[src/rtl/pipe_skid_buffer.sv]
// pipe_skid_buffer: two-entry registered skid buffer with flush and bubble insertion
module pipe_skid_buffer #(
  parameter int               WIDTH  = 64,
  parameter logic [WIDTH-1:0] BUBBLE = {WIDTH{1'b0}}
) (
  input  logic             Clk,
  input  logic             Rst,
  input  logic [WIDTH-1:0] In,
  input  logic             InValid,
  output logic             InReady,
  output logic [WIDTH-1:0] Out,
  output logic             OutValid,
  input  logic             OutReady,
  input  logic             Flush,
  output logic [1:0]       Count
);
  logic [WIDTH-1:0] r_main, r_skid;
  logic [1:0]       r_count;
  logic             r_valid, r_ready;
  logic             w_accept, w_consume;
  assign w_accept  = InValid & r_ready;
  assign w_consume = r_valid & OutReady;
  // r_main is reloaded with BUBBLE whenever it empties, so Out needs no output mux
  always_ff @(posedge Clk) begin
    if (Rst || Flush) begin
      r_main  <= BUBBLE;
      r_count <= 2'd0;
      r_valid <= 1'b0;
      r_ready <= 1'b1;
    end else begin
      case (r_count)
        2'd0: if (w_accept) begin
          r_main  <= In;
          r_count <= 2'd1;
          r_valid <= 1'b1;
        end
        2'd1: if (w_accept && w_consume) begin
          r_main <= In;
        end else if (w_accept) begin
          r_skid  <= In;
          r_count <= 2'd2;
          r_ready <= 1'b0;
        end else if (w_consume) begin
          r_main  <= BUBBLE;
          r_count <= 2'd0;
          r_valid <= 1'b0;
        end
        2'd2: if (w_consume) begin
          r_main  <= r_skid;
          r_count <= 2'd1;
          r_ready <= 1'b1;
        end
        default: begin
          r_main  <= BUBBLE;
          r_count <= 2'd0;
          r_valid <= 1'b0;
          r_ready <= 1'b1;
        end
      endcase
    end
  end
  assign Out      = r_main;
  assign OutValid = r_valid;
  assign InReady  = r_ready;
  assign Count    = r_count;
endmodule
[config.mk]
export PLATFORM = asap7
export DESIGN_NAME = pipe_skid_buffer
export DESIGN_NICKNAME = d
export VERILOG_FILES = /design/src/rtl/pipe_skid_buffer.sv
export SDC_FILE = /design/constraint.sdc
export NUM_CORES = 1
export LEC_CHECK = 0
export ABC_CLOCK_PERIOD_IN_PS = 370
export BUFFER_PORTS_ARGS = -buffer_cell BUFx2_ASAP7_75t_R
export CAP_MARGIN = 0
export CORE_UTILIZATION = 50
export CORNER = TC
export DETAILED_ROUTE_END_ITERATION = 8
export PLACE_DENSITY = 0.79
export SYNTH_ARGS = -nofsm -noshare
export SYNTH_HDL_FRONTEND = slang
export SYNTH_SLANG_ARGS = --single-unit
export TNS_END_PERCENT = 1
[constraint.sdc]
# times in ps, capacitances in fF
create_clock -name Clk -period 370 [get_ports Clk]
set_input_delay 74 -clock Clk [delete_from_list [all_inputs] [get_ports Clk]]
set_output_delay 74 -clock Clk [all_outputs]
set_load 5 [all_outputs]
Yosys cells after proc, flatten, opt, wreduce, memory -nomap -nowiden:

Cells that the tools add are included.

* flip-flop bits (word level): 132
* latch bits: 0
* bits in writable memories: 0
* memory bits (read-only): 0
* bits of input ports: 69
* output and inout port bits: 68
* word-level logic and storage cells: 51
* memories: 0

* $add $sub $neg: 0
* $mul: 0
* divide/modulo/power cells: 0
* order comparisons: 0
* equal/unequal tests: 11
* shifts and indexed selects: 0
* mux-type cells: 21
* bitwise operators: 6
* reduce and logical (&&, ||, !) cells: 8

Operators with widths (count)
* 64-bit two-way mux: 5
* 64-bit case mux with 3 select lines: 1
* 4-bit AND reduction: 4
* 2-bit != test, second input constant: 6
* 2-bit two-way mux: 5
* 3-bit != test, second input constant: 3
* 1-bit two-way mux: 7
* 1-bit case mux with 3 select lines: 2
* 2-bit case mux with 3 select lines: 1
* 5-bit AND reduction: 1
* 1-bit NOT: 4
* 1-bit AND: 2
* 2-bit by 1-bit equality test with 1-bit output, second input constant: 1
* 2-bit equality test, second input constant: 1
* 2-bit zero test: 1
* 1-bit logical AND: 1
* 1-bit logical OR: 1

Logic depth before layout (Yosys ltp):

Gate-level depths: netlist (run 1).

* word-level depth: 5
* depth in mapped cells: 7
* depth with buffers taken out: 4

Worst setup path after synthesis (run 1):

Ideal clock, no wire load.

* kind: input -> register
* start point: in OutReady
* end point: reg r_main[60] (netlist: Out[60])
* setup time: 20.5 ps
* arrival time: 227.6 ps
* required time: 349.5 ps
* setup slack: 121.9 ps
* stages: 6
* path buffers: 2
* cell sequence: INVx1 -> OR4x1 -> BUFx2 -> BUFx2 -> AO21x1 -> AOI221x1

* cells in the longest elaborated chain, start to end: 4
* elaborated cells on any way between the ends: 8
* classes of those cells: 3 x eq/ne; 2 x mux; 1 x bitwise; 2 x reduce/logical

Ends and longest elaborated chain
* start, declared: line 13 `input logic OutReady,`
* 1-bit AND *: line 22 `assign w_consume = r_valid & OutReady;`
* 1-bit logical AND: line 37 `2'd1: if (w_accept && w_consume) begin`
* 3-bit != test (no source line) / 64-bit two-way mux (equally long branches)
* 4-bit AND reduction (no source line) / 64-bit case mux with 3 select lines (equally long branches)
* end signal, assigned: line 33 `r_main <= In;`
* end signal, assigned: line 38 `r_main <= In;`
* end signal, assigned: line 49 `r_main <= r_skid;`
* end, declared: line 17 `logic [WIDTH-1:0] r_main, r_skid;`

Every way passes the cells marked *; elsewhere a longest branch is shown, timed or not.
A chain may end at the register's enable or synchronous reset.

Worst setup path after layout (run 1):

* start point: reg r_count[1] (netlist: Count[1])
* end point: reg r_main[13] (netlist: Out[13])

* cells in the longest elaborated chain, start to end: 3
* elaborated cells on any way between the ends: 9
* classes of those cells: 6 x eq/ne; 1 x mux; 2 x reduce/logical

Ends and longest elaborated chain
* start, declared: line 18 `logic [1:0] r_count;`
* start signal, assigned: line 27 `r_count <= 2'd0;`
* start signal, assigned: line 34 `r_count <= 2'd1;`
* start signal, assigned: line 41 `r_count <= 2'd2;`
* 2-bit by 1-bit equality test with 1-bit output (tied with other cells): line 31 `case (r_count)`
* 3-bit != test (no source line) / 2-bit != test (equally long branches)
* 4-bit AND reduction (no source line)

Parallel ways exist; a longest one is shown, timed or not.

==> out/qor.csv, run 1 <==
metric,value,unit
status,"complete, but fails checks",
violations,slew limit,
fin_setup_tns,0,ps
grt_setup_unrepaired,false,
vias,7231,
clock_sinks,132,
finalHoldViolCount,0,
coreArea,186,µm²
num_rows,50,
worst_slew_pin_slew,347,ps
port_buffers,136,
multi_input_area,47.6,µm²
netlist_area,95.8,µm²
period_minus_slack,368,ps
grt_util_m4,3.07,%
ioPinCount,137,
cts_htree_levels,4,
start_util,51.5,%
avgSynthCellArea,0.138,µm²
hp-class,in2reg,
drtIter0Drc,174,
r2r-start,Count[1]$_SDFFE_PP0P_,
netlist_instances,693,
synth_warnings,1,
die-area,251,µm²
peakVddDrop,3.74,mV
use_m2,23.2,%
grt.total_usage,10.5,%
power_leakage,84.1,nW
final_nets,857,
grt_pass1_vias,6921,
arrival,437,ps
grtUsagem3,21.4,%
cts_buffer_depth,2,
end_kind,register,
path_cells,"BUFx3, NAND2x1, AO21x1, AOI221x1",
path_clk_slew,15,ps
place.gp.congestion,0.542,
worstSetupStartpoint,Count[1]$_SDFFE_PP0P_,
critical-path-max-stage-delay,99,ps
powerDensity,12000,nW/µm²
antenna_left,0,
synth.distinct_cells,24,
die_h,15.8,µm
drc,0,
overflow,0,
relSlewSlack,-8.49,%
regArea,38.5,µm²
n_fill_cell,900,
cp_max_fo,56,
crit_required,439,ps
die_w,15.8,µm
start_kind,register,
finalSetupViolations,0,
clock_latency,83,ps
viasPerCell,8.03,
clock_skew,5.24,ps
crit_slowest_cell,DFFHQNx3,
dpl-instance-area,104,µm²
dr.pass1.iters,4,
n_antenna_cell,0,
numCtsBuffers,17,
finalMaxSlewViolations,20,
grt_pass1_wl,3400,µm
top_usage_layer,M2,
synthesis.nets,762,
worstHoldStart,In[58],
cts_tree,built,
ctsResizeCount,0,
root_buffer,BUFx4,
routed_wl,2170,µm
crit_type,reg2reg,
seq_area_frac_synth,40.2,%
period_share,99.5,%
area_growth,14.2,%
hold_buffers,0,
fmax,2720,MHz
grt_max_degree,68,
cts_setup_buffers,0,
wl_per_cell,2.41,µm
hpwl,1380,µm
maxCapViolCount,0,
ys_ff_latch,132,
stdcell_area,109,µm²
drive_gt1_share,33.2,%
==> logic make-up (layout without fill, tap and decap cells) <==
kind of cell,Yosys count,in the layout,share of synthesized area (%)
AOI/OAI and AO/OA,335,335,42.5
DFF,132,132,40.2
and+or+nand+nor,76,76,7.03
buffers and inverters,149,257,10.1
xor gates and xnor gates,1,1,0.183
==> placed cells by master, fill, tap and decap left out <==
cell type  Yosys  final
AOI21x1       65     65
BUFx6f         7      7
OA211x2       65     65
BUFx4          0      1
NOR2x1         2      2
OR4x1          1      1
DFFHQNx1     132    131
INVx2          4      4
OR3x1          2      2
DFFHQNx3       0      1
BUFx10         0     22
INVx1         67     67
BUFx4f         2      1
AOI221x1      64     64
AO21x1       135    133
AO21x2         0      2
AND4x1         1      1
OR2x2          1      1
BUFx2         58    144
OAI21x1        1      1
NAND2x1       66     66
AND2x2         2      2
NAND2x2        1      1
XNOR2x1        1      1
OA21x2         4      4
AO221x1        1      1
BUFx3          8     11
==> per-stage QoR <==
stage	std cells	hold slack, ps	total power (W)	util, %	worst slack [ps]
3_3_place_gp	869	61.2	0.000869	56.0	54.2
5_1_grt	901	9.65	0.00134	58.9	0.911
2_1_floorplan	693	58.7	0.000831	-	122
4_1_cts	901	11.7	0.00131	58.9	11.8
6_report	901	14.6	0.00131	58.9	1.69
3_5_place_dp	869	60.4	0.000878	56.0	48.8
==> area by class of cell <==
type | instances | share of cell area [%]
Timing Repair Buffer | 154 | 10.9
Sequential cell | 132 | 35.2
Multi-Input combinational cell | 412 | 43.5
Tap cell | 100 | 2.66
Clock buffer | 32 | 4.84
Inverter | 71 | 2.89
==> worst paths after layout <==
check	slack (ps)	to	cells after the start
hold reg to reg	61	Out[25]$_SDFFE_PP0P_	1
setup reg to reg	2	Out[13]$_SDFFE_PP0P_	4
hold / removal	15	r_skid[58]$_DFFE_PP_	2
setup / recovery	2	Out[13]$_SDFFE_PP0P_	4
==> state kept, by name, indices dropped and copies added, names as in the netlist <==
register	cells
Out	64
r_skid	64
Count	2
InReady	1
OutValid	1
==> synthesized netlist by cell type <==
master / count / share of area [%]
BUFx5: 3 / 0.37
AOI21x1: 65 / 7.9
AO221x1: 1 / 0.15
OA21x2: 4 / 0.43
INVx1: 67 / 3.1
AND4x1: 1 / 0.11
OR2x2: 1 / 0.091
BUFx3: 8 / 0.73
OAI21x1: 1 / 0.12
BUFx6f: 7 / 1.1
INVx2: 4 / 0.24
AO21x1: 135 / 12
BUFx2: 58 / 4.4
OR3x1: 2 / 0.18
AND2x2: 2 / 0.18
NOR2x1: 2 / 0.18
AOI221x1: 64 / 14
OR4x1: 1 / 0.11
BUFx4f: 2 / 0.24
NAND2x2: 1 / 0.15
DFFHQNx1: 132 / 40
NAND2x1: 66 / 6.0
XNOR2x1: 1 / 0.18
OA211x2: 65 / 7.9
==> where the power goes <==
| part | switching [W] | leakage (nW) | internal (W) |
|---|---|---|---|
| clock network | 0.000160 | 7.55 | 0.000282 |
| logic | 0.000135 | 46.7 | 0.000129 |
| registers | 0.0000548 | 29.9 | 0.000548 |
==> critical path: cells and delay by family (launching register included) <==
| kind | cells | cell delay [ps] |
|---|---|---|
| AOI/OAI and AO/OA | 2 | 43 |
| buffers and inverters | 1 | 67 |
| DFF | 1 | 99 |
| and+or+nand+nor | 1 | 57 |
==> layer usage <==
metal	share of wire, %	wire (µm)
M6	0	0
M3	49	1060
M2	35	750
M7	0	0
M4	11	249
M5	4.9	106
No activity file was read; power rests on OpenSTA's default activity.
==> run 2: changes to the inputs <==
--- a/config.mk
+++ b/config.mk
@@ -5,7 +5,7 @@
 export SDC_FILE = /design/constraint.sdc
 export NUM_CORES = 1
 export LEC_CHECK = 0
-export ABC_CLOCK_PERIOD_IN_PS = 370
+export ABC_CLOCK_PERIOD_IN_PS = 390
 export BUFFER_PORTS_ARGS = -buffer_cell BUFx2_ASAP7_75t_R
 export CAP_MARGIN = 0
 export CORE_UTILIZATION = 50
==> constraint.sdc (replaced) <==
# times in ps, capacitances in fF
create_clock -name Clk -period 390 [get_ports Clk]
set_input_delay 78 -clock Clk [delete_from_list [all_inputs] [get_ports Clk]]
set_output_delay 78 -clock Clk [all_outputs]
set_load 5 [all_outputs]
==> run 2 against run 1 <==
  * Largest power group unchanged
  * Critical path depth increased by 1
  * Count of clock-buffer cells in the layout is 4 lower
  * Global-route usage increased by 0.19 points
  * Sequential power down 5.1%
  * Wire length rose by 2.2%
  * The flow now finishes without violations
  * Critical endpoint is now Out[35]$_SDFFE_PP0P_
  * Via count shrank 0.87%
  * Combinational power decreased by 5%
  * Die area stayed put
  * Worst hold slack gained 3.4 ps
  * Highest routed layer unchanged
  * First-iteration DRC count up 2.3%
==> out/qor.csv, run 2 (same netlist as run 1, synthesis figures left out) <==
metric,value,unit,change
dpl-instance-area,104,µm²,about the same
routed_wl,2220,µm,was 2170 µm
crit_type,reg2reg,,unchanged
finalSetupViolations,0,,unchanged
final_nets,857,,unchanged
num_rows,50,,unchanged
hpwl,1390,µm,was 1380 µm
port_buffers,136,,unchanged
status,finished clean,,"was complete, but fails checks"
ioPinCount,137,,unchanged
fin_setup_tns,0,ps,unchanged
clock_sinks,132,,unchanged
stdcell_area,110,µm²,was 109 µm²
die-area,251,µm²,unchanged
crit_required,452,ps,was 439 ps
period_share,88.6,%,was 99.5%
antenna_left,0,,unchanged
ctsResizeCount,0,,unchanged
n_fill_cell,881,,was 900
relSlewSlack,27.3,%,was -8.49%
start_kind,register,,unchanged
finalHoldViolCount,0,,unchanged
vias,7168,,"was 7,231"
cts_buffer_depth,2,,unchanged
grt_max_degree,67,,was 68
end_kind,register,,unchanged
start_util,51.5,%,unchanged
place.gp.congestion,0.549,,was 0.542
dr.pass1.iters,4,,unchanged
n_antenna_cell,0,,unchanged
maxCapViolCount,0,,unchanged
cts_tree,built,,unchanged
cp_max_fo,64,,was 56
wl_per_cell,2.46,µm,was 2.41 µm
arrival,407,ps,was 437 ps
drc,0,,unchanged
numCtsBuffers,17,,unchanged
die_h,15.8,µm,unchanged
cts_htree_levels,4,,unchanged
path_clk_slew,15,ps,about the same
final_cell_mix,"139 x BUFx2, 133 x AO21x1, 131 x DFFHQNx1",,"was 144 x BUFx2, 133 x AO21x1, 131 x DFFHQNx1"
coreArea,186,µm²,unchanged
peakVddDrop,3.07,mV,was 3.74 mV
viasPerCell,7.96,,was 8.03
grt_pass1_vias,6981,,"was 6,921"
grt_pass1_wl,3430,µm,was 3400 µm
overflow,0,,unchanged
period_minus_slack,345,ps,was 368 ps
drive_gt1_share,33.2,%,unchanged
finalPower,0.00127,W,was 0.00131 W
area_growth,14.6,%,was 14.2%
grt.total_usage,10.7,%,was 10.5%
drtIter0Drc,178,,was 174
root_buffer,BUFx4,,unchanged
finalMaxSlewViolations,0,,was 20
rrSetupSlack,45,ps,was 2 ps
clock_latency,83,ps,about the same
grt_setup_unrepaired,false,,unchanged
power_leakage,84.6,nW,was 84.1 nW
final_common_cell,BUFx2,,unchanged
clock_skew,5.13,ps,was 5.24 ps
powerDensity,11600,nW/µm²,"was 12,000 nW/µm²"
hp-class,in2reg,,unchanged
worst_slew_pin_slew,233,ps,was 347 ps
fmax,2900,MHz,was 2720 MHz
hold_buffers,0,,unchanged
cts_setup_buffers,0,,unchanged
die_w,15.8,µm,unchanged
==> run 2: cell types whose count changed in the layout (fill, tap and decap cells not counted) <==
cell | previous run | this run
BUFx2 | 144 | 139
INVx3 | 0 | 4
BUFx10 | 22 | 19
BUFx24 | 0 | 2
BUFx4f | 1 | 3
BUFx3 | 11 | 12
BUFx6f | 7 | 6
==> run 2: layout make-up <==
type	count	area (µm²)	area share [%]
clock buffers	28	5.42	4.94
repair buffers	154	11.8	10.8
clock inverters	4	0.292	0.266
well taps	100	2.92	2.66
multi-input cells	412	47.6	43.4
inverters	71	3.16	2.88
flip-flops and latches	132	38.5	35.1
==> run 2: worst paths after layout <==
path                          from                    to  cells after the start
max reg2reg  Count[1]$_SDFFE_PP0P_  Out[35]$_SDFFE_PP0P_                      5
min                         In[53]  r_skid[53]$_DFFE_PP_                      2
max          Count[1]$_SDFFE_PP0P_  Out[35]$_SDFFE_PP0P_                      5
min reg2reg   Out[18]$_SDFFE_PP0P_  Out[18]$_SDFFE_PP0P_                      1
==> run 2: critical path: stages (launching register included) <==
cell	delay, ps
DFFHQNx3	100
XNOR2x1	33
AO21x2	32
BUFx3	53
OA211x2	69
AOI221x1	16
==> run 2: metal layers <==
layer  vias to the layer above  routed length [µm]  share of wire, %  global-route usage, %
M7                           -                   0                 0                      0
M4                          98                 238                11                   3.28
M6                           0                   0                 0                      0
M1                        2666                   -                 -                      -
M5                           0                  99               4.5                   3.42
M2                        3874                 760                34                   22.8
M3                         530                1120                50                   22.6
==> run 2: metrics by stage <==
step,cells,setup slack (ps),hold slack [ps],util [%]
2_1_floorplan,693,138,58.7,-
3_3_place_gp,869,64.0,61.2,56.0
3_5_place_dp,869,61.9,60.8,56.0
4_1_cts,901,55.7,15.7,59.1
5_1_grt,901,43.6,12.4,59.1
6_report,901,44.6,18.0,59.1
==> run 2: where the power goes <==
part	switching, W	total, W	internal [W]
Combinational	0.000127	0.000251	0.000123
Clock	0.000162	0.000449	0.000287
Sequential	0.0000522	0.000572	0.000520
==> run 3: changes to the inputs <==
--- a/config.mk
+++ b/config.mk
@@ -5,7 +5,7 @@
 export SDC_FILE = /design/constraint.sdc
 export NUM_CORES = 1
 export LEC_CHECK = 0
-export ABC_CLOCK_PERIOD_IN_PS = 390
+export ABC_CLOCK_PERIOD_IN_PS = 326
 export BUFFER_PORTS_ARGS = -buffer_cell BUFx2_ASAP7_75t_R
 export CAP_MARGIN = 0
 export CORE_UTILIZATION = 50
==> constraint.sdc (replaced) <==
# times in ps, capacitances in fF
create_clock -name Clk -period 326 [get_ports Clk]
set_input_delay 65.2 -clock Clk [delete_from_list [all_inputs] [get_ports Clk]]
set_output_delay 65.2 -clock Clk [all_outputs]
set_load 5 [all_outputs]
==> run 3 against run 2 <==
  * Sequential power rose by 20%
  * Cell area rose by 0.78%
  * Setup slack got worse by 39 ps
  * Critical path type is now reg2out
  * Highest routed layer unchanged
  * Clock skew fell by 0.62 ps
  * Critical path depth fell by 2
  * Global-route usage barely moved
  * Sequential share of layout area fell by 0.26 points
  * Power rose by 22%
  * Via count fell by 0.25%
  * First-iteration DRC count rose by 4.5%
  * Non-clock buffer count rose by 3
  * Utilization rose by 0.46 points
==> out/qor.csv, run 3 (same netlist as run 1, synthesis figures left out) <==
metric,value,unit,change
antenna_left,0,,unchanged
cp_max_fo,67,,was 64
relSlewSlack,20.8,%,was 27.3%
worst_slew_pin_slew,253,ps,was 233 ps
pwr-share-clk,36.6,%,was 35.3%
final_cell_count_no_fill,904,,was 901
finalHoldViolCount,0,,unchanged
crit_required,261,ps,was 452 ps
period_minus_slack,320,ps,
switchingPower,0.000407,W,was 0.000341 W
reg2regPathDepth,6,,was 5
drc,0,,unchanged
drive_gt1_share,33.6,%,was 33.2%
port_buffers,136,,unchanged
dr.pass1.iters,4,,unchanged
ioPinCount,137,,unchanged
power_switching_share,26.2,%,was 26.8%
place_inst,870,,was 869
period_share,98.3,%,
arrival,255,ps,was 407 ps
critPathCapture,Count[0],,was Out[35]$_SDFFE_PP0P_
power_leakage,86.4,nW,was 84.6 nW
finalPower,0.00155,W,was 0.00127 W
cts_htree_levels,4,,unchanged
crit_type,reg2out,,was reg2reg
fmax,3120,MHz,
final_nets,860,,was 857
clock_sinks,132,,unchanged
rrSetupSlack,23,ps,was 45 ps
setup_ws,5.58,ps,was 44.6 ps
fin_setup_tns,0,ps,unchanged
final_cell_mix,"139 x BUFx2, 133 x AO21x1, 130 x DFFHQNx1",,"was 139 x BUFx2, 133 x AO21x1, 131 x DFFHQNx1"
die_h,15.8,µm,unchanged
post-route-util,59.5,%,was 59.1%
die-area,251,µm²,unchanged
comb_power_share,19.4,%,was 19.7%
finalSetupViolations,0,,unchanged
critical-path-max-stage-delay,62,ps,was 100 ps
grt.total_usage,10.7,%,about the same
root_buffer,BUFx4,,unchanged
path_clk_slew,15,ps,about the same
n_antenna_cell,0,,unchanged
num_rows,50,,unchanged
p_seq_share,44.0,%,was 45.0%
die_w,15.8,µm,unchanged
routed_wl,2210,µm,was 2220 µm
viasPerCell,7.91,,was 7.96
vias,7150,,"was 7,168"
r2r-start,Count[0]$_SDFFE_PP0P_,,was Count[1]$_SDFFE_PP0P_
final_common_cell,BUFx2,,unchanged
clock_latency,83,ps,about the same
clock_skew,4.51,ps,was 5.13 ps
coreArea,186,µm²,unchanged
drtIter0Drc,186,,was 178
end_kind,output pin,,was register
grt_max_degree,68,,was 67
dpl_worst_slack,39.1,ps,was 61.9 ps
place.gp.congestion,0.554,,was 0.549
p_int,0.00115,W,was 0.000930 W
grt_setup_unrepaired,false,,unchanged
worstSetupStartpoint,Count[0]$_SDFFE_PP0P_,,was Count[1]$_SDFFE_PP0P_
numCtsBuffers,17,,unchanged
grt_pass1_wl,3440,µm,was 3430 µm
area_growth,15.5,%,was 14.6%
peakVddDrop,4.21,mV,was 3.07 mV
r2r-end,Out[3]$_SDFFE_PP0P_,,was Out[35]$_SDFFE_PP0P_
start_util,51.5,%,unchanged
finalMaxSlewViolations,0,,unchanged
cts_tree,built,,unchanged
status,finished clean,,unchanged
path_cells,"INVx2, BUFx10, BUFx2",,"was XNOR2x1, AO21x2, BUFx3, OA211x2, AOI221x1"
hp-class,in2reg,,unchanged
start_kind,register,,unchanged
crit_slowest_cell,DFFHQNx2,,was DFFHQNx3
powerDensity,14000,nW/µm²,"was 11,600 nW/µm²"
hpwl,1360,µm,was 1390 µm
grt_pass1_vias,6991,,"was 6,981"
wl_per_cell,2.44,µm,was 2.46 µm
overflow,0,,unchanged
cts_buffer_depth,2,,unchanged
maxCapViolCount,0,,unchanged
-- run 3: changes by cell type in the layout (fill, tap and decap cells not counted) --
| cell | change |
|---|---|
| DFFHQNx1 | -1 |
| BUFx10 | +4 |
| BUFx4f | +1 |
| BUFx3 | -1 |
| DFFHQNx2 | +1 |
| INVx3 | -2 |
| BUFx6f | +1 |
-- run 3: what timing repair did --
action	4_1_cts	5_1_grt
endpoints found under the setup margin	1	1
hold buffers	0	1
setup buffers	1	0
endpoints found under the hold margin	0	1
gates resized for setup	3	1
cloned	0	0
-- run 3: power groups by stage --
stage | Combinational (W) | Sequential [W] | Clock, W
final | 0.000301 | 0.000684 | 0.000569
after global routing | 0.000315 | 0.000688 | 0.000584
after CTS | 0.000301 | 0.000684 | 0.000570
after detailed placement | 0.000299 | 0.000698 | 0
after global placement | 0.000293 | 0.000694 | 0
after floorplan | 0.000254 | 0.000689 | 0
-- run 3: worst min path at each step --
stage	from	to	slack (ps)	depth (start not counted)
3_5_place_dp	Out[61]$_SDFFE_PP0P_	Out[61]$_SDFFE_PP0P_	61	1
4_1_cts	In[53]	r_skid[53]$_DFFE_PP_	3	2
6_report	In[0]	r_skid[0]$_DFFE_PP_	5	2
3_3_place_gp	Out[28]$_SDFFE_PP0P_	Out[28]$_SDFFE_PP0P_	61	1
2_1_floorplan	Out[0]$_SDFFE_PP0P_	Out[0]$_SDFFE_PP0P_	59	1
5_1_grt	In[17]	r_skid[17]$_DFFE_PP_	0.1	2
-- run 3: stage by stage --
step	instance area, µm²	hold WS, ps
after floorplan	95.8	58.7
after global placement	104	61.1
after detailed placement	104	60.9
after CTS	111	2.77
after global routing	111	0.120
final	111	5.20
-- run 3: layer usage --
metal	wire [µm]	GRT usage, %	part of all wire [%]
M6	0	0	0
M2	764	22.7	35
M5	108	3.92	4.9
M7	0	0	0
M4	222	3.21	10
M3	1110	22.5	50
-- run 3: final cells by class --
cell class,count,area [µm²]
Clock inverter,2,0.146
Timing Repair Buffer,157,12.3
Inverter,71,3.16
Multi-Input combinational cell,412,47.6
Sequential cell,132,38.5
Tap cell,100,2.92
Fill cell,918,75.2
Clock buffer,30,5.96
-- run 3: worst max-delay path: cells and delay by family, from the launching register on --
family                 cells  cell delay [ps]
flip-flops                 1               62
buffers and inverters      3               94
